### config.mk
export PLATFORM = ihp-sg13g2
export DESIGN_NAME = sram_port_arbiter_flat
export DESIGN_NICKNAME = d
export VERILOG_FILES = /design/src/rtl/sram_arb_pkg.sv /design/src/rtl/sram_port_arbiter_if.sv /design/src/rtl/sync_fifo.sv /design/src/rtl/sram_port_arbiter.sv /design/src/flat_wrapper.sv
export SDC_FILE = /design/constraint.sdc
export NUM_CORES = 1
export LEC_CHECK = 0
export ABC_AREA = 1
export BUFFER_PORTS_ARGS = -buffer_cell sg13g2_buf_2
export CORE_UTILIZATION = 58
export DETAILED_ROUTE_END_ITERATION = 8
export PLACE_DENSITY = 0.82
export SYNTH_ARGS = -nofsm -noshare
export SYNTH_HDL_FRONTEND = slang
export SYNTH_HIERARCHICAL = 1
export SYNTH_SLANG_ARGS = --single-unit
### constraint.sdc
create_clock -name i_clk -period 1.43 [get_ports i_clk]
set_input_delay 0.286 -clock i_clk [delete_from_list [all_inputs] [get_ports i_clk]]
set_output_delay 0.286 -clock i_clk [all_outputs]
set_load 0.01 [all_outputs]
### src/rtl/sram_arb_pkg.sv
// rtl/sram_arb_pkg.sv - shared types and default widths for the SRAM port arbiter
package sram_arb_pkg;

  localparam int DEF_ADDR_W = 20;
  localparam int DEF_DATA_W = 16;

  // Bus ownership: RD serves the VGA reader, WR drives a buffered engine write,
  // HOLD keeps address/data on the pins for one cycle after we_n rises.
  typedef enum logic [1:0] {
    RD   = 2'd0,
    WR   = 2'd1,
    HOLD = 2'd2
  } arb_state_t;

endpackage

### src/rtl/sram_port_arbiter_if.sv
// rtl/sram_port_arbiter_if.sv - engine write port, VGA read port and SRAM pin bundle
interface sram_port_arbiter_if
  import sram_arb_pkg::*;
#(
  parameter int ADDR_W     = DEF_ADDR_W,
  parameter int DATA_W     = DEF_DATA_W,
  parameter int FIFO_DEPTH = 4
);

  localparam int PEND_W = $clog2(FIFO_DEPTH) + 1;

  // Engine write port
  logic              wr_valid;
  logic [ADDR_W-1:0] wr_addr;
  logic [DATA_W-1:0] wr_data;
  logic              wr_ready;
  logic [PEND_W-1:0] wr_pending;

  // VGA read port
  logic              rd_req;
  logic [ADDR_W-1:0] rd_addr;
  logic              rd_grant;
  logic [DATA_W-1:0] rd_data;
  logic              rd_valid;

  // SRAM pins (tristate resolved in the top level)
  logic [ADDR_W-1:0] sram_addr;
  logic [DATA_W-1:0] sram_dq_out;
  logic              sram_dq_oe;
  logic [DATA_W-1:0] sram_dq_in;
  logic              ce_n;
  logic              oe_n;
  logic              we_n;
  logic              ub_n;
  logic              lb_n;

  modport slave (
    input  wr_valid, wr_addr, wr_data,
    output wr_ready, wr_pending,
    input  rd_req, rd_addr,
    output rd_grant, rd_data, rd_valid,
    output sram_addr, sram_dq_out, sram_dq_oe,
    input  sram_dq_in,
    output ce_n, oe_n, we_n, ub_n, lb_n
  );

  modport master (
    output wr_valid, wr_addr, wr_data,
    input  wr_ready, wr_pending,
    output rd_req, rd_addr,
    input  rd_grant, rd_data, rd_valid,
    input  sram_addr, sram_dq_out, sram_dq_oe,
    output sram_dq_in,
    input  ce_n, oe_n, we_n, ub_n, lb_n
  );

endinterface

### src/rtl/sync_fifo.sv
// rtl/sync_fifo.sv - show-ahead synchronous FIFO with occupancy count
module sync_fifo #(
  parameter  int WIDTH = 8,
  parameter  int DEPTH = 4,
  localparam int AW    = $clog2(DEPTH),
  localparam int CW    = AW + 1
) (
  input  logic             i_clk,
  input  logic             i_rst,
  input  logic             i_push,
  input  logic [WIDTH-1:0] i_data,
  input  logic             i_pop,
  output logic [WIDTH-1:0] o_data,
  output logic             o_full,
  output logic             o_empty,
  output logic [CW-1:0]    o_count
);

  logic [WIDTH-1:0] r_mem [DEPTH];
  logic [AW-1:0]    r_wptr;
  logic [AW-1:0]    r_rptr;
  logic [CW-1:0]    r_count;
  logic             w_push;
  logic             w_pop;

  // Full is judged before any same-cycle pop, so a freed slot is usable next cycle.
  assign w_push  = i_push && !o_full;
  assign w_pop   = i_pop && !o_empty;
  assign o_full  = (r_count == CW'(DEPTH));
  assign o_empty = (r_count == '0);
  assign o_data  = r_mem[r_rptr];
  assign o_count = r_count;

  // Storage write; contents need no reset because occupancy gates every read.
  always_ff @(posedge i_clk) begin
    if (w_push) begin
      r_mem[r_wptr] <= i_data;
    end
  end

  // Pointers wrap naturally at DEPTH (power of two); count keeps the extra bit.
  always_ff @(posedge i_clk) begin
    if (i_rst) begin
      r_wptr  <= '0;
      r_rptr  <= '0;
      r_count <= '0;
    end else begin
      if (w_push) r_wptr <= r_wptr + 1'b1;
      if (w_pop)  r_rptr <= r_rptr + 1'b1;
      case ({w_push, w_pop})
        2'b10:   r_count <= r_count + 1'b1;
        2'b01:   r_count <= r_count - 1'b1;
        default: r_count <= r_count;
      endcase
    end
  end

endmodule

### src/rtl/sram_port_arbiter.sv
// rtl/sram_port_arbiter.sv - shares one SRAM between buffered engine writes and the VGA reader
module sram_port_arbiter
  import sram_arb_pkg::*;
#(
  parameter int ADDR_W     = DEF_ADDR_W,
  parameter int DATA_W     = DEF_DATA_W,
  parameter int FIFO_DEPTH = 4,
  parameter int WE_CYCLES  = 2
) (
  input  logic                 i_clk,
  input  logic                 i_rst,
  sram_port_arbiter_if.slave   bus
);

  localparam int PEND_W = $clog2(FIFO_DEPTH) + 1;
  localparam int CNT_W  = (WE_CYCLES > 1) ? $clog2(WE_CYCLES) : 1;
  localparam int ENT_W  = ADDR_W + DATA_W;

  arb_state_t        r_state;
  arb_state_t        w_state_nxt;
  logic [CNT_W-1:0]  r_we_cnt;
  logic [ADDR_W-1:0] r_addr;
  logic [DATA_W-1:0] r_dout;
  logic [DATA_W-1:0] r_rd_data;
  logic              r_rd_valid;

  logic              w_wr_ready;
  logic              w_push;
  logic              w_pop;
  logic              w_full;
  logic              w_empty;
  logic              w_rd_grant;
  logic [ENT_W-1:0]  w_head;
  logic [PEND_W-1:0] w_count;

  assign w_wr_ready = !w_full && !i_rst;
  assign w_push     = bus.wr_valid && w_wr_ready;

  sync_fifo #(
    .WIDTH (ENT_W),
    .DEPTH (FIFO_DEPTH)
  ) u_fifo (
    .i_clk   (i_clk),
    .i_rst   (i_rst),
    .i_push  (w_push),
    .i_data  ({bus.wr_addr, bus.wr_data}),
    .i_pop   (w_pop),
    .o_data  (w_head),
    .o_full  (w_full),
    .o_empty (w_empty),
    .o_count (w_count)
  );

  // State register.
  always_ff @(posedge i_clk) begin
    if (i_rst) begin
      r_state <= RD;
    end else begin
      r_state <= w_state_nxt;
    end
  end

  // Next state, FIFO pop and read grant; the reader always wins when asking in RD/HOLD.
  always_comb begin
    w_state_nxt = r_state;
    w_pop       = 1'b0;
    w_rd_grant  = 1'b0;
    unique case (r_state)
      RD: begin
        w_rd_grant = bus.rd_req;
        if (!bus.rd_req && !w_empty) begin
          w_pop       = 1'b1;
          w_state_nxt = WR;
        end
      end
      WR: begin
        if (r_we_cnt == '0) w_state_nxt = HOLD;
      end
      HOLD: begin
        if (!bus.rd_req && !w_empty) begin
          w_pop       = 1'b1;
          w_state_nxt = WR;
        end else begin
          w_state_nxt = RD;
        end
      end
      default: w_state_nxt = RD;
    endcase
    if (i_rst) begin
      w_pop      = 1'b0;
      w_rd_grant = 1'b0;
    end
  end

  // Address/data output registers, we_n pulse counter and registered read data.
  always_ff @(posedge i_clk) begin
    if (i_rst) begin
      r_addr     <= '0;
      r_dout     <= '0;
      r_we_cnt   <= '0;
      r_rd_data  <= '0;
      r_rd_valid <= 1'b0;
    end else begin
      r_rd_valid <= w_rd_grant;
      if (w_rd_grant) begin
        r_rd_data <= bus.sram_dq_in;
        r_addr    <= bus.rd_addr;
      end
      if (w_pop) begin
        r_addr   <= w_head[ENT_W-1:DATA_W];
        r_dout   <= w_head[DATA_W-1:0];
        r_we_cnt <= CNT_W'(WE_CYCLES - 1);
      end else if (r_state == WR && r_we_cnt != '0) begin
        r_we_cnt <= r_we_cnt - 1'b1;
      end
    end
  end

  // A granted read puts rd_addr straight on the pins so data returns next edge.
  assign bus.sram_addr   = w_rd_grant ? bus.rd_addr : r_addr;
  assign bus.sram_dq_out = r_dout;
  assign bus.sram_dq_oe  = (r_state != RD);
  assign bus.oe_n        = (r_state != RD);
  assign bus.we_n        = (r_state != WR);
  assign bus.ce_n        = 1'b0;
  assign bus.ub_n        = 1'b0;
  assign bus.lb_n        = 1'b0;
  assign bus.wr_ready    = w_wr_ready;
  assign bus.wr_pending  = w_count;
  assign bus.rd_grant    = w_rd_grant;
  assign bus.rd_data     = r_rd_data;
  assign bus.rd_valid    = r_rd_valid;

endmodule

### src/flat_wrapper.sv
// flat-port wrapper written by rule: the top's interface ports become plain ports
module sram_port_arbiter_flat import sram_arb_pkg::*;
#(
  parameter int ADDR_W     = DEF_ADDR_W,
  parameter int DATA_W     = DEF_DATA_W,
  parameter int FIFO_DEPTH = 4,
  parameter int WE_CYCLES  = 2
)
  (i_clk, i_rst, bus_wr_valid, bus_wr_addr, bus_wr_data, bus_wr_ready, bus_wr_pending, bus_rd_req, bus_rd_addr, bus_rd_grant, bus_rd_data, bus_rd_valid, bus_sram_addr, bus_sram_dq_out, bus_sram_dq_oe, bus_sram_dq_in, bus_ce_n, bus_oe_n, bus_we_n, bus_ub_n, bus_lb_n);
  sram_port_arbiter_if #(.ADDR_W(ADDR_W), .DATA_W(DATA_W), .FIFO_DEPTH(FIFO_DEPTH)) bus_i ();
  input  logic i_clk;
  input  logic i_rst;
  input wire logic [$bits(bus_i.wr_valid)-1:0] bus_wr_valid;
  input wire logic [$bits(bus_i.wr_addr)-1:0] bus_wr_addr;
  input wire logic [$bits(bus_i.wr_data)-1:0] bus_wr_data;
  output wire logic [$bits(bus_i.wr_ready)-1:0] bus_wr_ready;
  output wire logic [$bits(bus_i.wr_pending)-1:0] bus_wr_pending;
  input wire logic [$bits(bus_i.rd_req)-1:0] bus_rd_req;
  input wire logic [$bits(bus_i.rd_addr)-1:0] bus_rd_addr;
  output wire logic [$bits(bus_i.rd_grant)-1:0] bus_rd_grant;
  output wire logic [$bits(bus_i.rd_data)-1:0] bus_rd_data;
  output wire logic [$bits(bus_i.rd_valid)-1:0] bus_rd_valid;
  output wire logic [$bits(bus_i.sram_addr)-1:0] bus_sram_addr;
  output wire logic [$bits(bus_i.sram_dq_out)-1:0] bus_sram_dq_out;
  output wire logic [$bits(bus_i.sram_dq_oe)-1:0] bus_sram_dq_oe;
  input wire logic [$bits(bus_i.sram_dq_in)-1:0] bus_sram_dq_in;
  output wire logic [$bits(bus_i.ce_n)-1:0] bus_ce_n;
  output wire logic [$bits(bus_i.oe_n)-1:0] bus_oe_n;
  output wire logic [$bits(bus_i.we_n)-1:0] bus_we_n;
  output wire logic [$bits(bus_i.ub_n)-1:0] bus_ub_n;
  output wire logic [$bits(bus_i.lb_n)-1:0] bus_lb_n;
  assign bus_i.wr_valid = bus_wr_valid;
  assign bus_i.wr_addr = bus_wr_addr;
  assign bus_i.wr_data = bus_wr_data;
  assign bus_wr_ready = bus_i.wr_ready;
  assign bus_wr_pending = bus_i.wr_pending;
  assign bus_i.rd_req = bus_rd_req;
  assign bus_i.rd_addr = bus_rd_addr;
  assign bus_rd_grant = bus_i.rd_grant;
  assign bus_rd_data = bus_i.rd_data;
  assign bus_rd_valid = bus_i.rd_valid;
  assign bus_sram_addr = bus_i.sram_addr;
  assign bus_sram_dq_out = bus_i.sram_dq_out;
  assign bus_sram_dq_oe = bus_i.sram_dq_oe;
  assign bus_i.sram_dq_in = bus_sram_dq_in;
  assign bus_ce_n = bus_i.ce_n;
  assign bus_oe_n = bus_i.oe_n;
  assign bus_we_n = bus_i.we_n;
  assign bus_ub_n = bus_i.ub_n;
  assign bus_lb_n = bus_i.lb_n;
  sram_port_arbiter #(.ADDR_W(ADDR_W), .DATA_W(DATA_W), .FIFO_DEPTH(FIFO_DEPTH), .WE_CYCLES(WE_CYCLES)) u_core (.i_clk(i_clk), .i_rst(i_rst), .bus(bus_i));
endmodule
==> impl_metrics.csv, run 1 <==
group,metric,value,unit
logic_synthesis,synth_top_flop_cell,"dfrbpq_1",
finish,syn2layout_area_growth,23.9,%
worst_setup_path,cpPeakStageDelay,0.18,ns
clocking,clock_latency,0.30,ns
timing,min_period,1.41,ns
worst_setup_path,cp.required,1.14,ns
timing,skew,0.00594,ns
die,core,30800,µm²
route,routed-wl-metal3,15.8,mm
die,start_util,59.4,%
place,dp_slack,-0.0339,ns
route,drc,0,
power_and_ir_drop,swShare,19.2,%
finish,utilization,73.6,%
power_and_ir_drop,power.density,734,nW/µm²
timing,hold_viol,0,
power_and_ir_drop,design_power_total,16.6,mW
route,first_iter_violations,493,
global_route,grt_antenna_before_repair,0,
logic_synthesis,synth_area,18300,µm²
clocking,cts.sinks,209,
logic_synthesis,seq_area_frac_synth,55.9,%
clocking,cts-root-buf,"buf_8",
worst_setup_path,crit_path_max_fanout,8,
power_and_ir_drop,p_leak,666,nW
route,routed_wl,36.2,mm
finish,finalNonFillerCells,1558,
power_and_ir_drop,p_switching,3.19,mW
worst_setup_path,critical-path-top-delay-family,"simple AND/OR/NAND/NOR gates",
global_route,overflow,0,
timing,drv_fanout,0,
finish,final_common_cell,"nand2_1",
run_status,status,"completed",
die,pin_count,140,
timing,rsz0062_at_grt,"yes",
finish,layout_common_cells,"nand2_1 (263), tiehi (209), dfrbpq_1 (206), o21ai_1 (175), buf_2 (160)",
logic_synthesis,avgSynthCellArea,16.6,µm²
route,drt_pass1_iterations,5,
route,avgViaCountPerCell,5.44,
clocking,clk_path_buf_depth,3,
clocking,cts_tree,"done",
die,die_y,213,µm
power_and_ir_drop,clockPowerShare,29.2,%
place,place_area,20900,µm²
route,wire_per_inst,23.2,µm
finish,layout-drive-gt1-share,17.5,%
die,fp.dieW,213,µm
logic_synthesis,yosysTopAreaCell,"dfrbpq_1",
worst_setup_path,worstSetupStartpointType,"flop",
timing,period_share,98.3,%
die,die-area,45200,µm²
worst_setup_path,slowest_stage,"dfrbpq_2",
worst_hold_path,hold_class,"input pin to flop",
timing,holdWs,0.168,ns
timing,slew_headroom,90.9,%
timing,finalSetupViolCount,0,
logic_synthesis,ys_ff_latch,209,
timing,slew_viol_final,0,
worst_setup_path,critPathCaptureType,"primary output",
global_route,grt_pass1_vias,8563,
global_route,grt_pass1_wl,56.8,mm
worst_setup_path,crit_chain,"nor2_2, nand2_2, buf_4, nand2b_1, and2_1, buf_2",
place,dp_hpwl,27.8,mm
logic_synthesis,synthCells,1105,
logic_synthesis,yosysWarnings,5,
clocking,htree_levels,2,
global_route,grt_use_total,10.5,%
route,vias,8473,
place,gp_congestion,0.511,
power_and_ir_drop,intPower,13.4,mW
timing,final.setup.tns,0,ns
clocking,cts_buffers,32,
timing,fin_ws,0.0243,ns
power_and_ir_drop,seqPwrFrac,58.5,%
route,dr_wl_metal4,1.23,mm
timing,max_freq,711,MHz
route,wl_metal2,19.1,mm
power_and_ir_drop,combPwrFrac,12.4,%
power_and_ir_drop,peakVddDrop,12.3,mV
finish,finalInstanceArea,22700,µm²
clocking,clk_pin_slew,0.03,ns
clocking,cts-hold-fix-buffers,0,
place,port_buffers,136,
logic_synthesis,netlist_top_cells_area,"dfrbpq_1 (56%), nand2_1 (10%), o21ai_1 (8.7%)",
die,taps,0,
finish,fin_nets,1633,
logic_synthesis,synth_top_area_share,55.9,%
run,cap_violations,0,
timing,max_slew.worst_pin.slew,0.229,ns
global_route,grt_max_degree,9,
place,dp.cells,1502,
logic_synthesis,synth_cell_types,25,
die,placementRows,46,
finish,n_antenna_cell,0,
worst_setup_path,path_class,"flop to primary output",
worst_setup_path,arrival,1.12,ns
finish,fillers,1337,
route,ant_nets,0,
worst_setup_path,worst-path-buf-inv,2,
[logic make-up (layout without fill, tap and decap cells)]
kind of cell	count (synthesis)	count (layout)	share of synthesized area (%)
buffers and inverters	184	428	10.8
other	3	212	0.119
xor gates and xnor gates	2	2	0.159
AOI/OAI and AO/OA	290	290	14.8
and+or+nand+nor	417	417	18.3
DFF	209	209	55.9
[synth_stat cells (2+ instances only)]
cell type	number
tiehi	2
buf_16	8
nand3_1	61
buf_8	29
nor2_2	6
buf_2	16
nor3_1	6
buf_4	3
nand2_1	263
a22oi_1	36
nor2_1	12
inv_1	107
nand2b_1	20
and2_1	21
a21oi_1	78
nor2b_1	2
buf_1	20
dfrbpq_1	209
o21ai_1	175
nand2_2	26
[area by class of cell]
cell class                      instances  area, µm²  area share [%]
Inverter                              108        590            2.60
Multi-Input combinational cell        709       6080            26.8
Timing Repair Buffer                  285       2780            12.2
Tie cell                              212       1540            6.79
Clock buffer                           34       1430            6.32
Sequential cell                       209      10200            45.2
Clock inverter                          1       5.44          0.0240
[worst register-to-register path, delay by kind of cell, from the launching register on]
| kind | cells | stage delay (ns) |
|---|---|---|
| buffers and inverters | 3 | 0.29 |
| AND/OR/NAND/NOR | 7 | 0.58 |
| AO/OA/AOI/OAI | 1 | 0.13 |
| flip-flops | 1 | 0.20 |
[path summary, 6_finish.rpt]
check	start	endpoint	slack [ns]	cells past startpoint
max	u_core/r_state[1]	bus_sram_addr[0]	0.02	6
min reg2reg	u_core/u_fifo/r_mem[3][11]	u_core/u_fifo/r_mem[3][11]	0.29	2
min	bus_sram_dq_in[5]	u_core/bus.rd_data[5]	0.17	3
max reg2reg	u_core/u_fifo/o_count[1]	u_core/u_fifo/r_mem[1][19]	0.10	11
[registers in the layout (all words and copies together), names as in the netlist, named ones only]
signal                  count
u_core/u_fifo/r_wptr        2
u_core/bus.rd_valid         1
u_core/r_state              2
u_core/r_addr              20
u_core/bus.sram_dq_out     16
u_core/r_we_cnt             1
u_core/u_fifo/o_count       3
u_core/u_fifo/r_mem       144
u_core/bus.rd_data         16
u_core/u_fifo/r_rptr        2
[power groups by stage]
stage	combinational [mW]	sequential [mW]	clock (mW)
finish	2.06	9.73	4.85
global route	2.31	9.80	5.08
CTS	2.00	9.73	4.87
detailed placement	1.93	9.78	0
global placement	1.85	9.76	0
floorplan	1.28	9.70	0
[what timing repair did]
item | in CTS | in global routing
resized for setup | 10 | 24
setup buffers | 11 | 10
setup endpoints to repair | 22 | 158
pin swaps | 15 | 10
[metal layers]
layer	GRT usage [%]	vias to the layer above	share of wire, %
Metal3	16.3	221	44
Metal1	-	4456	-
Metal4	0.0587	2	3.4
Metal5	0	-	0.011
Metal2	26.7	3794	53
Power figures use the tool's default switching activity.
==> run 2: changes to the inputs <==
--- a/config.mk
+++ b/config.mk
@@ -5,11 +5,10 @@
 export SDC_FILE = /design/constraint.sdc
 export NUM_CORES = 1
 export LEC_CHECK = 0
-export ABC_AREA = 1
 export BUFFER_PORTS_ARGS = -buffer_cell sg13g2_buf_2
-export CORE_UTILIZATION = 58
+export CORE_UTILIZATION = 57
 export DETAILED_ROUTE_END_ITERATION = 8
-export PLACE_DENSITY = 0.82
+export PLACE_DENSITY = 0.81
 export SYNTH_ARGS = -nofsm -noshare
 export SYNTH_HDL_FRONTEND = slang
 export SYNTH_HIERARCHICAL = 1
==> constraint.sdc (replaced) <==
create_clock -name i_clk -period 1.6 [get_ports i_clk]
set_input_delay 0.32 -clock i_clk [delete_from_list [all_inputs] [get_ports i_clk]]
set_output_delay 0.32 -clock i_clk [all_outputs]
set_load 0.01 [all_outputs]
==> run 2 against run 1 <==
Die area decreased by 0.44%; power fell by 16%; clock-buffer cell count stayed put; cell area is 3.5% lower; routed wire length decreased by 19%; sequential power down 13%; global-route usage decreased by 1.9 points; worst setup slack improved by 0.014 ns; clock skew fell by 0.0011 ns; sequential share of layout area grew 1.6 points; critical path type unchanged; largest cell class unchanged; highest routed layer is now Metal4.
==> impl_metrics.csv, run 2 <==
group,metric,value,unit
run_status,status,"completed",
die,die-area,45000,µm²
logic_synthesis,yosysWarnings,5,
global_route,overflow,0,
global_route,grt_pass1_wl,45.1,mm
power_and_ir_drop,design_power_total,13.9,mW
place,dp.cells,1086,
die,die_y,212,µm
timing,fin_ws,0.0379,ns
clocking,cts.sinks,209,
timing,finalSetupViolCount,0,
place,dp_hpwl,22.4,mm
logic_synthesis,ys_ff_latch,209,
finish,utilization,71.3,%
route,drc,0,
route,ant_nets,0,
timing,period_share,97.6,%
clocking,cts_tree,"done",
worst_setup_path,crit_path_max_fanout,8,
timing,holdWs,0.190,ns
timing,max_slew.worst_pin.slew,0.370,ns
worst_setup_path,worstSetupStartpointType,"flop",
clocking,clk_pin_slew,0.03,ns
place,gp_congestion,0.479,
worst_hold_path,hold_class,"input pin to flop",
route,routed-wl-metal3,13.3,mm
worst_setup_path,cp.required,1.28,ns
logic_synthesis,yosysTopAreaCell,"dfrbpq_1",
logic_synthesis,netlist_top_cells_area,"dfrbpq_1 (57%), mux2_1 (14%), mux4_1 (7.7%)",
route,drt_pass1_iterations,4,
finish,fin_nets,1206,
power_and_ir_drop,power.density,635,nW/µm²
route,avgViaCountPerCell,5.29,
logic_synthesis,synth_area,17900,µm²
finish,layout-drive-gt1-share,22.9,%
worst_setup_path,critPathCaptureType,"primary output",
logic_synthesis,post_synth_most_frequent_cells,"dfrbpq_1 (209), mux2_1 (139), nand2_1 (65)",
route,first_iter_violations,228,
finish,syn2layout_area_growth,22.3,%
clocking,clk_path_buf_depth,3,
logic_synthesis,synth_cell_types,34,
timing,max_freq,640,MHz
timing,rsz0062_at_grt,"yes",
logic_synthesis,yosysMostFrequentCell,"dfrbpq_1",
timing,slew_headroom,85.3,%
place,dp_slack,0.0861,ns
finish,top_regs,"u_core/u_fifo/r_mem x144, u_core/r_addr x20",
finish,final_common_cell,"tiehi",
worst_setup_path,path_class,"flop to primary output",
clocking,htree_levels,2,
global_route,grt_antenna_before_repair,0,
logic_synthesis,synthCells,723,
die,taps,0,
timing,drv_fanout,0,
power_and_ir_drop,peakVddDrop,11.0,mV
finish,n_antenna_cell,0,
worst_setup_path,arrival,1.24,ns
logic_synthesis,synth_top_area_share,57.2,%
clocking,cts_buffers,32,
timing,slew_viol_final,0,
global_route,grt_use_total,8.56,%
power_and_ir_drop,p_leak,722,nW
clocking,cts-root-buf,"buf_8",
logic_synthesis,synth_top_flop_cell,"dfrbpq_1",
route,dr_wl_metal4,239,µm
finish,largest_reg_flops,144,
timing,skew,0.00479,ns
die,pin_count,140,
logic_synthesis,avgSynthCellArea,24.7,µm²
finish,finalNonFillerCells,1131,
route,wl_metal2,15.6,mm
route,vias,5985,
die,start_util,58.3,%
run,cap_violations,0,
global_route,grt_pass1_vias,6460,
logic_synthesis,seq_area_frac_synth,57.2,%
finish,layout_common_cells,"tiehi (209), dfrbpq_1 (207), buf_2 (145), mux2_1 (139), nand2_1 (65)",
die,core,30700,µm²
global_route,grt_max_degree,9,
place,port_buffers,136,
clocking,clock_latency,0.30,ns
finish,regMostFlops,"u_core/u_fifo/r_mem",
die,placementRows,46,
timing,min_period,1.56,ns
die,fp.dieW,212,µm
route,routed_wl,29.1,mm
route,wire_per_inst,25.8,µm
timing,hold_viol,0,
==> run 2: cell count changes after synthesis, moves of 43 or more <==
| cell | change |
|---|---|
| mux2_1 | +139 |
| nand3_1 | -60 |
| inv_1 | -43 |
| a21oi_1 | -51 |
| o21ai_1 | -136 |
| nand2_1 | -198 |
==> run 2: worst max-delay path: stages, from the launching register on <==
cell      delay (ns)
dfrbpq_2        0.18
or2_2           0.14
nor3_2          0.09
buf_8           0.13
buf_8           0.09
mux2_2          0.19
inv_1           0.04
buf_2           0.08
==> run 2: cells by family after synthesis <==
group | share of synthesized area [%]
AOI/OAI and AO/OA | 4.56
buffers and inverters | 8.19
DFF | 57.2
other | 0.122
and+or+nand+nor | 5.00
xor gates and xnor gates | 0.243
muxes | 24.7
==> run 2: final cells by class <==
class,count,area [µm²]
clock inverters,1,5.44
tie cells,212,1540
flip-flops and latches,209,10200
inverters,65,363
multi-input cells,391,6170
repair buffers,219,2130
fillers,1268,8830
clock buffers,34,1430
==> run 2: report_power, final <==
group / switching [mW] / internal [mW] / total (mW)
clock network: 1.47 / 2.85 / 4.31
registers: 0.279 / 8.15 / 8.43
logic: 0.425 / 0.729 / 1.15
total: 2.17 / 11.7 / 13.9
==> run 2: per-layer routing <==
metal	track usage, %	up-vias	share of wire, %
Metal2	20.7	2631	54
Metal1	-	3307	-
Metal3	14.2	47	46
Metal5	0	-	0
Metal4	0	0	0.82
==> run 2: repair_timing <==
action                     in CTS  in global routing
hold buffers                    0                  0
setup buffers                   6                  4
pin swaps                       2                  2
resized for setup              10                  4
cloned                          0                  0
setup endpoints to repair      18                 22
==> run 2: stage by stage <==
| step | area, µm² | setup TNS (ns) |
|---|---|---|
| 6_report | 21900 | 0 |
| 5_1_grt | 21900 | -0.704 |
| 4_1_cts | 21800 | -0.0329 |
| 3_5_place_dp | 20300 | 0 |
| 3_3_place_gp | 20300 | 0 |
| 2_1_floorplan | 19400 | 0 |
==> run 2: worst paths after layout <==
check / from / slack (ns) / cells after the start / to
worst max register to register: u_core/u_fifo/o_count[0] / 0.12 / 10 / u_core/u_fifo/r_mem[0][21]
worst min-delay path: bus_sram_dq_in[7] / 0.19 / 3 / u_core/bus.rd_data[7]
worst min register to register: u_core/r_we_cnt / 0.29 / 1 / u_core/r_state[1]
worst max-delay path: u_core/r_state[0] / 0.04 / 7 / bus_sram_addr[1]
==> run 3: changes to the inputs <==
--- a/config.mk
+++ b/config.mk
@@ -6,9 +6,9 @@
 export NUM_CORES = 1
 export LEC_CHECK = 0
 export BUFFER_PORTS_ARGS = -buffer_cell sg13g2_buf_2
-export CORE_UTILIZATION = 57
+export CORE_UTILIZATION = 62
 export DETAILED_ROUTE_END_ITERATION = 8
-export PLACE_DENSITY = 0.81
+export PLACE_DENSITY = 0.88
 export SYNTH_ARGS = -nofsm -noshare
 export SYNTH_HDL_FRONTEND = slang
 export SYNTH_HIERARCHICAL = 1
==> constraint.sdc (replaced) <==
create_clock -name i_clk -period 1.9 [get_ports i_clk]
set_input_delay 0.38 -clock i_clk [delete_from_list [all_inputs] [get_ports i_clk]]
set_output_delay 0.38 -clock i_clk [all_outputs]
set_load 0.01 [all_outputs]
==> run 3 against run 2 <==
Hold slack better by 0.061 ns; worst setup slack better by 0.083 ns; register-to-register slack better by 0.08 ns; via count about the same; clock power down 16%; routed wire length up 2.0%; die area down 6.8%; utilization up 5.6 points; critical endpoint is now bus_sram_addr[0].
==> impl_metrics.csv, run 3 (same netlist as run 2, synthesis figures left out) <==
group,metric,value,unit
run_status,status,"completed",
global_route,grt_pass1_wl,45.7,mm
global_route,grt_use_total,9.32,%
worst_hold_path,hold_class,"input pin to flop",
die,core,28200,µm²
global_route,use_metal4,0.0636,%
clocking,htree_levels,2,
route,vias,5990,
run,cap_violations,0,
clocking,cts.sinks,209,
global_route,use_metal3,15.2,%
route,first_iter_violations,200,
die,taps,0,
route,drc,0,
finish,syn2layout_area_growth,21.0,%
die,fp.dieW,205,µm
timing,hold_viol,0,
global_route,grt_max_degree,9,
place,port_buffers,136,
finish,largest_reg_flops,144,
power_and_ir_drop,power.density,540,nW/µm²
worst_setup_path,r2r_start,"u_core/u_fifo/o_count[0]",
finish,layout_common_cells,"dfrbpq_1 (209), tiehi (209), buf_2 (152), mux2_1 (139)",
worst_setup_path,worstSetupStartpoint,"u_core/r_state[0]",
finish,regMostFlops,"u_core/u_fifo/r_mem",
worst_hold_path,hold_start,"bus_sram_dq_in[4]",
finish,layout-drive-gt1-share,22.1,%
route,wire_per_inst,26.5,µm
clocking,clk_pin_slew,0.03,ns
global_route,overflow,0,
place,place_area,20200,µm²
route,routed_wl,29.7,mm
worst_setup_path,worst-path-buf-inv,4,
route,drt_pass1_iterations,4,
timing,rsz0062_at_grt,"no",
worst_setup_path,crit_chain,"or2_2, nor3_2, buf_8, buf_1, mux2_2, inv_1, buf_2",
timing,slew_headroom,87.1,%
timing,slew_viol_final,0,
die,start_util,63.5,%
global_route,grt_antenna_before_repair,0,
worst_setup_path,path_class,"flop to primary output",
power_and_ir_drop,peakVddDrop,5.98,mV
timing,drv_fanout,0,
route,ant_nets,0,
timing,fin_ws,0.120,ns
worst_setup_path,slowest_stage,"mux2_2",
finish,top_regs,"u_core/u_fifo/r_mem x144, u_core/r_addr x20",
place,dp_slack,-0.00226,ns
finish,fin_nets,1197,
worst_setup_path,worstSetupStartpointType,"flop",
power_and_ir_drop,p_leak,578,nW
clocking,cts-root-buf,"buf_8",
worst_setup_path,crit_path_max_fanout,7,
die,die_y,205,µm
place,dp.cells,1084,
global_route,use_metal2,22.7,%
place,gp_congestion,0.484,
worst_setup_path,cpPeakStageDelay,0.22,ns
timing,finalSetupViolCount,0,
finish,utilization,76.8,%
timing,min_period,1.78,ns
timing,period_share,93.7,%
route,avgViaCountPerCell,5.34,
clocking,cts_buffers,32,
clocking,clock_latency,0.30,ns
timing,max_freq,562,MHz
finish,finalNonFillerCells,1122,
finish,finalInstanceArea,21700,µm²
worst_setup_path,arrival,1.40,ns
clocking,cts-hold-fix-buffers,0,
worst_setup_path,cp.required,1.52,ns
timing,skew,0.00572,ns
global_route,busiest_layer,"Metal2",
die,pin_count,140,
place,dp_hpwl,22.8,mm
clocking,cts_tree,"done",
clocking,clk_path_buf_depth,3,
finish,n_antenna_cell,0,
die,die-area,42000,µm²
die,placementRows,44,
worst_setup_path,critPathCaptureType,"primary output",
timing,max_slew.worst_pin.slew,0.324,ns
global_route,grt_pass1_vias,6601,
worst_setup_path,critical-path-top-delay-family,"buffers and inverters",
[run 3: changes by cell type in the layout (fill, tap and decap cells not counted), sizes merged]
cell / before / now
buf: 253 / 244
[run 3: through the flow]
| step | TNS, ns | hold WS (ns) | total power [mW] |
|---|---|---|---|
| floorplan | 0 | 0.252 | 7.80 |
| global placement | 0 | 0.270 | 8.04 |
| detailed placement | -0.00426 | 0.281 | 8.09 |
| CTS | 0 | 0.227 | 11.7 |
| global route | 0 | 0.221 | 12.0 |
| finish | 0 | 0.251 | 11.7 |
[run 3: what timing repair did]
action	in CTS	in global routing
resized for setup	0	3
setup buffers	0	3
endpoints found under the setup margin	0	75
[run 3: layout make-up]
cell class | count | area, µm²
clock inverters | 1 | 5.44
inverters | 65 | 356
repair buffers | 210 | 1920
clock buffers | 34 | 1430
multi-input cells | 391 | 6170
fillers | 1057 | 6530
tie cells | 212 | 1540
flip-flops and latches | 209 | 10200
[run 3: final timing paths]
check	endpoint	slack, ns	depth (start not counted)
min reg2reg	u_core/r_state[1]	0.29	1
min	u_core/bus.rd_data[4]	0.25	3
max	bus_sram_addr[0]	0.12	7
max reg2reg	u_core/u_fifo/r_mem[1][20]	0.20	11
[run 3: tightest hold or removal path: stages]
cell and delay, ns:
buf_2 0.06, nand2_1 0.03, o21ai_1 0.04
[run 3: where the power goes]
part	internal [mW]	total (mW)	switching [mW]
clock network	2.40	3.63	1.23
registers	6.87	7.11	0.239
logic	0.594	0.955	0.360
[run 3: layer usage]
layer   vias up  wire [µm]
Metal5        -          0
Metal4        0        309
Metal3       50      13300
Metal2     2655      16100
Metal1     3285          -
